File: src/rtl/obi_mem_arbiter.sv
// Two-port OBI arbiter in front of a single-port synchronous RAM, with read-modify-write for partial stores.
// Define OBI_ARB_ROUND_ROBIN_EN for round-robin arbitration; otherwise the data port wins conflicts.
module obi_mem_arbiter #(
  parameter int unsigned MEM_AW = 16
) (
  input  logic        clk_i,
  input  logic        rst_ni,

  input  logic        instr_req_i,
  output logic        instr_gnt_o,
  output logic        instr_rvalid_o,
  input  logic [31:0] instr_addr_i,
  output logic [31:0] instr_rdata_o,

  input  logic        data_req_i,
  output logic        data_gnt_o,
  output logic        data_rvalid_o,
  input  logic        data_we_i,
  input  logic [3:0]  data_be_i,
  input  logic [31:0] data_addr_i,
  input  logic [31:0] data_wdata_i,
  output logic [31:0] data_rdata_o,

  output logic [31:0] mem_addr_o,
  output logic [31:0] mem_wdata_o,
  output logic        mem_we_o,
  input  logic [31:0] mem_rdata_i
);

  localparam logic [0:0] ST_IDLE = 1'b0;
  localparam logic [0:0] ST_RMW  = 1'b1;

  // Keeps address bits [MEM_AW-1:2]; everything above and the byte offset read as zero.
  localparam logic [31:0] ADDR_MASK =
    ((MEM_AW >= 32) ? 32'hFFFF_FFFF : ((32'h1 << MEM_AW) - 32'h1)) & 32'hFFFF_FFFC;

  logic [0:0]  state_reg;
  logic        instr_rvalid_reg;
  logic        data_rvalid_reg;
  logic        data_rd_reg;
  logic [31:0] mem_addr_reg;
  logic [31:0] mem_wdata_reg;
  logic [31:0] rmw_addr_reg;
  logic [31:0] rmw_wdata_reg;
  logic [3:0]  rmw_be_reg;

  logic        idle;
  logic        pick_data;
  logic        grant_instr;
  logic        grant_data;
  logic        data_full_wr;
  logic        data_part_wr;
  logic [31:0] merge_data;

`ifdef OBI_ARB_ROUND_ROBIN_EN
  logic last_instr_reg;

  always_ff @(posedge clk_i or negedge rst_ni) begin
    if (!rst_ni) begin
      last_instr_reg <= 1'b1;
    end else if (grant_instr) begin
      last_instr_reg <= 1'b1;
    end else if (grant_data) begin
      last_instr_reg <= 1'b0;
    end
  end

  assign pick_data = last_instr_reg;
`else
  assign pick_data = 1'b1;
`endif

  // Grants are gated by reset so nothing is handed out while rst_ni is low.
  always_comb begin
    idle         = rst_ni && (state_reg == ST_IDLE);
    grant_data   = idle && data_req_i && (!instr_req_i || pick_data);
    grant_instr  = idle && instr_req_i && !grant_data;
    data_full_wr = grant_data && data_we_i && (data_be_i == 4'hF);
    data_part_wr = grant_data && data_we_i && (data_be_i != 4'hF);
  end

  assign instr_gnt_o = grant_instr;
  assign data_gnt_o  = grant_data;

  genvar gi;
  generate
    for (gi = 0; gi < 4; gi++) begin : g_merge
      assign merge_data[8*gi +: 8] = rmw_be_reg[gi] ? rmw_wdata_reg[8*gi +: 8]
                                                    : mem_rdata_i[8*gi +: 8];
    end
  endgenerate

  always_comb begin
    mem_we_o    = (state_reg == ST_RMW) || data_full_wr;
    mem_addr_o  = mem_addr_reg;
    mem_wdata_o = mem_wdata_reg;
    if (state_reg == ST_RMW) begin
      mem_addr_o  = rmw_addr_reg;
      mem_wdata_o = merge_data;
    end else if (grant_data) begin
      mem_addr_o = data_addr_i & ADDR_MASK;
      if (data_full_wr) begin
        mem_wdata_o = data_wdata_i;
      end
    end else if (grant_instr) begin
      mem_addr_o = instr_addr_i & ADDR_MASK;
    end
  end

  always_ff @(posedge clk_i or negedge rst_ni) begin
    if (!rst_ni) begin
      state_reg        <= ST_IDLE;
      instr_rvalid_reg <= 1'b0;
      data_rvalid_reg  <= 1'b0;
      data_rd_reg      <= 1'b0;
      mem_addr_reg     <= 32'h0;
      mem_wdata_reg    <= 32'h0;
      rmw_addr_reg     <= 32'h0;
      rmw_wdata_reg    <= 32'h0;
      rmw_be_reg       <= 4'h0;
    end else begin
      state_reg        <= data_part_wr ? ST_RMW : ST_IDLE;
      instr_rvalid_reg <= grant_instr;
      // A partial write answers only after its RMW cycle, not after its grant.
      data_rvalid_reg  <= (grant_data && !data_part_wr) || (state_reg == ST_RMW);
      data_rd_reg      <= grant_data && !data_we_i;
      mem_addr_reg     <= mem_addr_o;
      mem_wdata_reg    <= mem_wdata_o;
      if (data_part_wr) begin
        rmw_addr_reg  <= data_addr_i & ADDR_MASK;
        rmw_wdata_reg <= data_wdata_i;
        rmw_be_reg    <= data_be_i;
      end
    end
  end

  assign instr_rvalid_o = instr_rvalid_reg;
  assign data_rvalid_o  = data_rvalid_reg;
  assign instr_rdata_o  = instr_rvalid_reg ? mem_rdata_i : 32'h0;
  assign data_rdata_o   = (data_rvalid_reg && data_rd_reg) ? mem_rdata_i : 32'h0;

endmodule

File: config.mk
export PLATFORM = asap7
export DESIGN_NAME = obi_mem_arbiter
export DESIGN_NICKNAME = d
export VERILOG_FILES = /design/src/rtl/obi_mem_arbiter.sv
export SDC_FILE = /design/constraint.sdc
export NUM_CORES = 1
export LEC_CHECK = 0
export BUFFER_PORTS_ARGS = -buffer_cell BUFx2_ASAP7_75t_R
export CORE_MARGIN = 2
export CORE_UTILIZATION = 40
export CORNER = TC
export DETAILED_ROUTE_END_ITERATION = 7
export PLACE_DENSITY = 0.67
export SYNTH_ARGS = -nofsm -noshare
export SYNTH_HDL_FRONTEND = slang
export SYNTH_SLANG_ARGS = --single-unit
File: constraint.sdc
# times in ps, capacitances in fF
create_clock -name clk_i -period 505 [get_ports clk_i]
set_clock_uncertainty 20 [all_clocks]
set_input_delay 75.75 -clock clk_i [delete_from_list [all_inputs] [get_ports clk_i]]
set_output_delay 75.75 -clock clk_i [all_outputs]
set_load 5 [all_outputs]
Word level (Yosys, flattened, before mapping):

Index checks and enable logic that the tools add are counted.

* output and inout bits: 133
* register bits after elaboration: 118
* logic and storage cells: 40

* bitwise operators: 1
* reductions and logical operators: 15
* eq/ne operators: 2
* mux-type cells: 13

Operators with widths (number)
* $mux W32: 8
* $mux W8: 4
* $logic_and A1 B1 Y1: 10
* $eq A4 B4 Y1 const B: 1
* $ne A4 B4 Y1 const B: 1
* $logic_not A1 Y1: 3
* $logic_or A1 B1 Y1: 2
* $mux W1: 1
* $not A1 Y1: 1

Logic depth before layout (Yosys ltp):

Gate-level depths: netlist of run 1.

* depth in word-level cells: 8
* depth in mapped cells: 7
* depth with buffers taken out: 5

Worst setup path before layout of run 1:

Ideal clock, no wire load.

* kind: input -> output
* from: input port data_req_i
* to: output port mem_wdata_o[10]
* required time: 409.2 ps
* cell stages on the path: 6
* path buffers: 2
* setup slack: 150.6 ps
* arrival: 258.7 ps
* path through: BUFx6f > NAND3x2 > INVx4 > AND3x1 > BUFx4f > AOI211x1

* longest elaborated chain between the ends: 6

RTL lines
* start, declared: line 15 `input logic data_req_i,`
* $logic_and A1 B1 Y1 (*): line 76 `grant_data = idle && data_req_i && (!instr_req_i || pick_data);`
* via data_gnt_o: line 16 `output logic data_gnt_o,`
* $logic_and A1 B1 Y1 (2 in series): line 78 `data_full_wr = grant_data && data_we_i && (data_be_i == 4'hF);`
* $mux W32: line 102 `if (data_full_wr) begin`
* $mux W32 (*): line 100 `end else if (grant_data) begin`
* $mux W32 (*): line 97 `if (state_reg == ST_RMW) begin`
* end, declared: line 25 `output logic [31:0] mem_wdata_o,`

Mark *: on every way through the listed nets, which the timed path passes. The rest lies on a longest branch.

Worst setup path after layout of run 1:

* from: register state_reg
* to: output port mem_wdata_o[4]

* longest elaborated chain between the ends: 8

RTL lines
* start, declared: line 37 `logic [0:0] state_reg;`
* start signal, assigned: line 122 `state_reg <= data_part_wr ? ST_RMW : ST_IDLE;`
* $not A1 Y1: line 75 `idle = rst_ni && (state_reg == ST_IDLE);`
* $logic_and A1 B1 Y1: line 75
* $logic_and A1 B1 Y1: line 76
* $logic_and A1 B1 Y1 (2 in series): line 78
* $mux W32: line 102
* $mux W32: line 100
* $mux W32 (*): line 97

Every way passes the cells marked *; elsewhere a longest branch is shown, timed or not.

==> flow_summary.json, run 1 <==
{
  "start_util": 0.413,
  "syn-instance-count": 635,
  "most-common-layout-cells": "281 x BUFx2, 118 x DFFASRHQNx1, 118 x TIEHIx1",
  "wl_per_cell_um": 2.20,
  "finalCriticalPeriod_ps": 488,
  "worst_hold_path_type": "input pin to asynchronous set/reset pin",
  "drt_iter0_markers": 146,
  "syn_avg_cell_area_um2": 0.146,
  "yosysUniqueCellTypes": 22,
  "io_buffers": 233,
  "ir_drop_v": 0.00270,
  "row_count": 55,
  "grt_pass1_vias": 6853,
  "setup_violations": 0,
  "cap_violations": 0,
  "fmax_mhz": 2050,
  "worstSetupStartpointType": "register",
  "post-cts-setup-buffer-count": 0,
  "maxSlewHeadroom": 0.295,
  "synth.ff_latch_count": 118,
  "crit_required_ps": 409,
  "drcViolationCount": 0,
  "p_per_area_nw_per_um2": 7330,
  "grt_usage": 0.0803,
  "synth_compound_area_frac": 0.205,
  "vias_per_cell": 6.45,
  "power_uw": 909,
  "cp.arrival_ps": 393,
  "drt_wl_total_um": 2510,
  "hold_buffers": 47,
  "critical_path_class": "register to primary output",
  "cts_resized": 0,
  "die_h_um": 19.2,
  "final_common_cell": "BUFx2",
  "dr_wl_m3_um": 1140,
  "dr_wl_m4_um": 266,
  "synth-seq-area-share": 0.481,
  "whs_ps": 6.22,
  "clk_pin_slew_ps": 14,
  "cts_tree": "built",
  "cts-root-buf": "BUFx4",
  "cts_buffer_depth": 2,
  "grt_max_degree": 84,
  "detailed_place_hpwl_um": 1820,
  "crit_fanout": 26,
  "design_area_um2": 124,
  "status": "completed",
  "fin_setup_tns_ps": 0,
  "diodes": 0,
  "synth-xor-area-share": 0,
  "dpl-instance-area_um2": 116,
  "cts_inserted_buffers": 17,
  "dr_total_vias": 7353,
  "min_period_over_period": 0.967,
  "synth_comb_area_leader": "simple AND/OR/NAND/NOR gates",
  "area_growth_pct": 33.4,
  "ant_nets": 0,
  "drv_slew": 0,
  "synthAdderAreaFrac": 0,
  "worst_pin_slew_ps": 226,
  "grt_pass1_wl_um": 3800,
  "htree_levels": 4,
  "end_kind": "primary output",
  "rsz0062_at_grt": "false",
  "core_um2": 225,
  "yosys.area_share.simple": 0.238,
  "cts_sinks": 118,
  "clk_latency_ps": 82,
  "die_w_um": 19.2,
  "grt_overflow": 0,
  "ios": 270,
  "power.leakage_nw": 92.5,
  "wl_m2_um": 948,
  "gp_congestion": 0.545,
  "drt-pass1-iter-count": 4,
  "drive_gt1_frac": 0.479,
  "yosys_warnings": 1,
  "mappedNetlistArea_um2": 93.0,
  "dieArea_um2": 370,
  "fin_nets": 1155,
  "hold_violations": 0
}
==> cell usage after synthesis <==
library cell | number | area, µm²
DFFASRHQNx1 | 118 | 44.7
NAND2x1 | 94 | 8.22
AND2x2 | 78 | 6.82
INVx1 | 60 | 2.62
OA211x2 | 46 | 5.37
BUFx2 | 36 | 2.62
OA21x2 | 35 | 3.57
AND3x1 | 32 | 2.80
AOI211x1 | 31 | 5.42
AO21x1 | 27 | 2.36
NOR2x1 | 20 | 1.75
OR3x1 | 17 | 1.49
AO22x1 | 14 | 1.84
BUFx6f | 6 | 0.875
AO32x1 | 4 | 0.467
BUFx3 | 4 | 0.350
BUFx4f | 4 | 0.467
OR2x2 | 3 | 0.262
AND4x1 | 2 | 0.204
NAND3x2 | 2 | 0.583
INVx4 | 1 | 0.0875
TIEHIx1 | 1 | 0.0437
==> metrics by stage <==
step | util | worst slack [ps] | instances
after floorplan | - | 151 | 752
after CTS | 0.550 | 19.5 | 1140
after global placement | 0.513 | 88.5 | 1062
after global routing | 0.550 | 0.841 | 1140
final | 0.550 | 16.6 | 1140
after detailed placement | 0.513 | 88.5 | 1062
==> power by group <==
part,switching (mW),total (mW),internal [mW]
clock network,0.123,0.297,0.174
logic,0.153,0.274,0.121
registers,0.0339,0.337,0.303
total,0.310,0.909,0.599
==> worst max-delay path, stage by stage, from the launching register on <==
cell	delay, ps
DFFASRHQNx1	82
NAND3x2	20
INVx4	18
AND3x1	32
BUFx3	56
AOI211x1	47
BUFx2	40
==> path summary, 6_finish.rpt <==
check | cells past startpoint | slack [ps] | end | from
max | 6 | 17 | mem_wdata_o[4] | state_reg
min | 3 | 6 | data_rd_reg | rst_ni
max reg2reg | 6 | 174 | rmw_wdata_reg[8] | state_reg
min reg2reg | 1 | 36 | mem_addr_reg[1] | mem_addr_reg[1]
max in group asynchronous | 3 | 386 | rmw_wdata_reg[9] | rst_ni
min in group clk_i | 4 | 11 | rmw_be_reg[2] | data_be_i[2]
==> area by class of cell <==
class,count,area [µm²]
clock inverters,9,0.831
flip-flops and latches,118,44.7
tie cells,118,5.16
multi-input cells,405,41.2
well taps,110,3.21
inverters,61,2.71
repair buffers,297,22.1
fillers,1288,101
clock buffers,22,4.10
==> metal layers <==
metal,vias up,track usage,share of wire
M2,3976,0.175,0.38
M3,475,0.153,0.45
M5,2,0.0330,0.064
M4,140,0.0348,0.11
M1,2760,-,-
M6,0,0,0
M7,-,0,0
==> kinds of logic (layout without fill, tap and decap cells) <==
family | count (synthesis) | after routing
flops | 118 | 118
other cells | 1 | 118
buf+inv | 111 | 389
compound gates | 157 | 157
simple gates | 248 | 248
(Power assumes the default switching activity.)
==> run 2: changes to the inputs <==
--- a/config.mk
+++ b/config.mk
@@ -16 +16,2 @@
 export SYNTH_SLANG_ARGS = --single-unit
+export TNS_END_PERCENT = 50
==> constraint.sdc (replaced) <==
# times in ps, capacitances in fF
create_clock -name clk_i -period 580 [get_ports clk_i]
set_clock_uncertainty 20 [all_clocks]
set_input_delay 87 -clock clk_i [delete_from_list [all_inputs] [get_ports clk_i]]
set_output_delay 87 -clock clk_i [all_outputs]
set_load 2 [all_outputs]
==> run 2 against run 1 <==
  * Power decreased by 15%
  * Critical path depth unchanged
  * Sequential power decreased by 13%
  * Via count decreased by 2.6%
  * Worst hold slack about the same
  * Clock power decreased by 6%
  * Largest cell class unchanged
==> flow_summary.json, run 2 (synthesized netlist as in run 1, its figures left out) <==
{
  "status": "completed",
  "fin_util": 0.534,
  "critical_path.max_stage_delay_ps": 79,
  "cts_resized": 0,
  "ir_drop_v": 0.00248,
  "min_period_over_period": 0.953,
  "end_kind": "primary output",
  "row_count": 55,
  "wl_per_cell_um": 2.32,
  "grt_usage": 0.0805,
  "drt_iter0_markers": 136,
  "drcViolationCount": 0,
  "drt_wl_total_um": 2520,
  "worstSetupStartpointType": "register",
  "drv_slew": 0,
  "grt_pass1_wl_um": 3750,
  "area_growth_pct": 29.4,
  "diodes": 0,
  "seq_area_um2": 44.7,
  "worst_pin_slew_ps": 234,
  "die_h_um": 19.2,
  "vias_per_cell": 6.60,
  "multiInputGateArea_um2": 41.2,
  "cts-root-buf": "BUFx4",
  "cts_buffer_depth": 2,
  "cp_common_cell": "BUFx3",
  "post-cts-setup-buffer-count": 0,
  "finalCriticalPeriod_ps": 553,
  "hold_buffers": 0,
  "grt_max_degree": 83,
  "p_per_area_nw_per_um2": 6410,
  "clk_latency_ps": 83,
  "fmax_mhz": 1810,
  "slowest_stage": "BUFx3",
  "cts_inserted_buffers": 17,
  "clk_pin_slew_ps": 15,
  "dieArea_um2": 370,
  "core_um2": 225,
  "cap_violations": 0,
  "dr_total_vias": 7164,
  "die_w_um": 19.2,
  "grt_overflow": 0,
  "power_uw": 771,
  "hold_violations": 0,
  "drive_gt1_frac": 0.450,
  "crit_fanout": 51,
  "cp.arrival_ps": 446,
  "power.leakage_nw": 88.8,
  "htree_levels": 4,
  "crit_required_ps": 473,
  "cts_sinks": 118,
  "grt_pass1_vias": 6546,
  "drt-pass1-iter-count": 4,
  "worst_hold_path_type": "input pin to register",
  "fillers": 1254,
  "io_buffers": 233,
  "fin_setup_tns_ps": 0,
  "ant_nets": 0,
  "rsz0062_at_grt": "false",
  "most-common-layout-cells": "234 x BUFx2, 118 x DFFASRHQNx1, 118 x TIEHIx1",
  "fin_nets": 1100,
  "final_common_cell": "BUFx2",
  "setup_violations": 0,
  "cts_tree": "built",
  "start_util": 0.413,
  "critical_path_class": "register to primary output",
  "gp_congestion": 0.533,
  "detailed_place_hpwl_um": 1790,
  "maxSlewHeadroom": 0.267,
  "ios": 270,
  "path_cells": "BUFx3 -> INVx1 -> BUFx3 -> OA211x2 -> AOI211x1 -> BUFx2"
}
==> run 2: area by class of cell <==
| class | count | area share |
|---|---|---|
| flip-flops and latches | 118 | 0.372 |
| tie cells | 118 | 0.0429 |
| well taps | 110 | 0.0267 |
| repair buffers | 242 | 0.149 |
| clock inverters | 7 | 0.00558 |
| multi-input cells | 405 | 0.342 |
| inverters | 61 | 0.0226 |
| clock buffers | 25 | 0.0392 |
==> run 2: final timing paths <==
kind / startpoint / end / slack, ps / depth (start not counted)
worst max-delay path: state_reg / mem_wdata_o[12] / 27 / 6
worst min-delay path: data_addr_i[8] / rmw_addr_reg[8] / 6 / 2
worst max register to register: state_reg / mem_wdata_reg[12] / 200 / 5
worst min register to register: mem_addr_reg[18] / mem_addr_reg[18] / 36 / 1
max in group asynchronous: rst_ni / mem_addr_reg[4] / 379 / 3
min in group asynchronous: rst_ni / state_reg / 13 / 2
==> run 2: metrics by stage <==
stage          setup WS [ps]  hold WS [ps]  cell area [µm²]  cells
2_1_floorplan            224          41.2             98.1    752
3_3_place_gp            82.6          36.2              115   1054
3_5_place_dp            84.0          36.3              115   1054
4_1_cts                 24.5          3.21              120   1086
5_1_grt                 2.14         0.656              120   1086
6_report                27.4          6.23              120   1086
==> run 2: metal layers <==
metal	vias to the layer above	global-route usage	routed length [µm]
M6	0	0	0
M1	2651	-	-
M4	152	0.0384	266
M7	-	0	0
M3	471	0.146	1090
M5	2	0.0451	218
M2	3888	0.170	942
==> run 2: power breakdown <==
part           total (mW)  switching (mW)  internal [mW]  leakage, nW
Clock               0.278           0.107          0.172         7.76
Combinational       0.199          0.0993          0.100         59.9
Sequential          0.294          0.0292          0.264         21.1
==> run 2: worst max-delay path, delay by kind of cell (launching register included) <==
family,cells,cell delay (ps)
buffers and inverters,4,194
AOI/OAI and AO/OA,2,84
DFF,1,70
==> run 3: changes to the inputs <==
ABC_AREA = 1   (was unset)
PLACE_DENSITY = 0.73   (was 0.67)
==> run 3 against run 2 <==
  * Sequential power down 2%
  * Sequential share of layout area down 1.3 points
  * Wire length up 1.6%
  * Clock-buffer cell count down 6
  * Fmax up 3.4%
  * Worst hold slack better by 1.3 ps
  * Critical endpoint is now mem_addr_o[25]
  * Sequential cell count unchanged
  * Core utilization down 1.2 points
  * Non-clock buffer count up 4
  * Critical path depth down 1
==> flow_summary.json, run 3 <==
{
  "fin_util": 0.522,
  "synth_compound_area_frac": 0.235,
  "fmax_mhz": 1870,
  "critical_path_class": "register to primary output",
  "vias_per_cell": 6.37,
  "detailed_place_hpwl_um": 1880,
  "wl_m2_um": 956,
  "synth.ff_latch_count": 118,
  "gp_congestion": 0.547,
  "critical_path.max_stage_delay_ps": 73,
  "cts_sinks": 118,
  "crit_fanout": 93,
  "synth-seq-area-share": 0.461,
  "maxSlewHeadroom": 0.234,
  "synth_common_cells": "118 x DFFASRHQNx1, 94 x NOR2x1, 93 x OAI21x1, 85 x NAND2x1, 77 x AO21x1",
  "die_w_um": 19.6,
  "fin_nets": 1172,
  "cp_top_family": "buffers and inverters",
  "clk_pin_slew_ps": 15,
  "grt_overflow": 0,
  "fin_setup_tns_ps": 0,
  "synth_flop_cell": "DFFASRHQNx1",
  "drt-pass1-iter-count": 3,
  "synth_most_common_cell": "DFFASRHQNx1",
  "synth-xor-area-share": 0,
  "rsz0062_at_grt": "false",
  "hold_start": "data_wdata_i[5]",
  "place_ws_ps": 91.4,
  "p_per_area_nw_per_um2": 6040,
  "drt_iter0_markers": 96,
  "cts_buffer_depth": 2,
  "cts_tree": "built",
  "dr_wl_m3_um": 1090,
  "grt_usage": 0.0797,
  "drt_wl_total_um": 2560,
  "core_um2": 239,
  "syn_avg_cell_area_um2": 0.138,
  "grt_max_degree": 94,
  "mappedNetlistArea_um2": 97.0,
  "start_util": 0.407,
  "yosys.area_share.simple": 0.230,
  "dr_wl_m4_um": 323,
  "cp.arrival_ps": 427,
  "syn-instance-count": 705,
  "io_buffers": 233,
  "worstReg2RegStart": "state_reg",
  "whs_ps": 7.48,
  "min_period_over_period": 0.921,
  "most-common-layout-cells": "236 x BUFx2, 118 x DFFASRHQNx1, 118 x TIEHIx1",
  "worst_pin_slew_ps": 245,
  "crit_required_ps": 473,
  "path_cells": "BUFx6f -> INVx1 -> NOR2x1 -> AND3x1 -> BUFx2",
  "crit_path_start": "state_reg",
  "drcViolationCount": 0,
  "slowest_stage": "DFFASRHQNx1",
  "end_kind": "primary output",
  "die_h_um": 19.6,
  "area_growth_pct": 28.3,
  "synth_comb_area_leader": "compound AO/OA/AOI/OAI gates",
  "cts-root-buf": "BUFx4",
  "wl_per_cell_um": 2.20,
  "ant_nets": 0,
  "worst_hold_path_type": "input pin to register",
  "finalCriticalPeriod_ps": 534,
  "dr_total_vias": 7404,
  "post-cts-setup-buffer-count": 0,
  "htree_levels": 4,
  "fin_ws_ps": 45.7,
  "path_buf_inv": 3,
  "synthAdderAreaFrac": 0,
  "yosys_warnings": 1,
  "ios": 270,
  "worstSetupStartpointType": "register",
  "clk_latency_ps": 83,
  "setup_violations": 0,
  "power.leakage_nw": 89.9,
  "final_common_cell": "BUFx2",
  "drv_slew": 0,
  "grt_pass1_vias": 7009,
  "hold_violations": 0,
  "cts_inserted_buffers": 17,
  "netlist.area_leader.share": 0.461,
  "status": "completed",
  "grt_pass1_wl_um": 3920,
  "diodes": 0,
  "row_count": 57,
  "dieArea_um2": 383,
  "netlist_top_cells_area": "DFFASRHQNx1 46%, OAI21x1 11%, NOR2x1 8.5%",
  "async_flop_share": 1.00,
  "ir_drop_v": 0.00209,
  "yosysUniqueCellTypes": 20,
  "cap_violations": 0,
  "fillers": 1266,
  "yosys.area.top_type": "DFFASRHQNx1",
  "drive_gt1_frac": 0.337
}
run 3: metal layers:
metal  up-vias  global-route usage  part of all wire
M1        2827                   -                 -
M2        3952               0.172              0.37
M3         482               0.140              0.43
M4         143              0.0472              0.13
M5           0              0.0368             0.073
M6           0                   0                 0
M7           -                   0                 0
run 3: stage by stage:
step	total power, mW	std cells	cell area, µm²
6_report	0.752	1162	124
3_5_place_dp	0.500	1126	119
2_1_floorplan	0.438	822	102
3_3_place_gp	0.499	1126	119
5_1_grt	0.779	1162	124
4_1_cts	0.758	1162	124
run 3: repair_timing:
action	in CTS	in global routing
endpoints found under the hold margin	18	0
hold buffers	4	0
resized for setup	0	0
run 3: final timing paths:
check,cells after the start,end,slack (ps)
max,5,mem_addr_o[25],46
min reg2reg,2,mem_addr_reg[20],44
min in group asynchronous,3,mem_addr_reg[21],15
max in group asynchronous,4,mem_wdata_reg[11],372
min,3,mem_wdata_reg[5],7
max reg2reg,4,mem_addr_reg[25],219
run 3: cell families after synthesis:
family,Yosys count
other cells,1
buf+inv,113
flops,118
compound gates,221
simple gates,252
run 3: power breakdown:
group	internal, mW	total [mW]	leakage, nW	switching (mW)
registers	0.259	0.288	20.9	0.0297
clock network	0.143	0.257	6.93	0.114
logic	0.0936	0.206	62.1	0.113
run 3: worst min-delay path, delay by kind of cell:
kind / cells / cell delay, ps
compound gates: 1 / 10
simple gates: 1 / 12
buf+inv: 1 / 17
run 3: cell type report:
class / instances / area (µm²) / area share
Multi-Input combinational cell: 473 / 45.1 / 0.363
Sequential cell: 118 / 44.7 / 0.359
Timing Repair Buffer: 246 / 18.3 / 0.147
Tie cell: 118 / 5.16 / 0.0415
Clock buffer: 19 / 3.72 / 0.0299
Tap cell: 114 / 3.32 / 0.0267
Inverter: 61 / 2.70 / 0.0217
Clock inverter: 13 / 1.40 / 0.0112
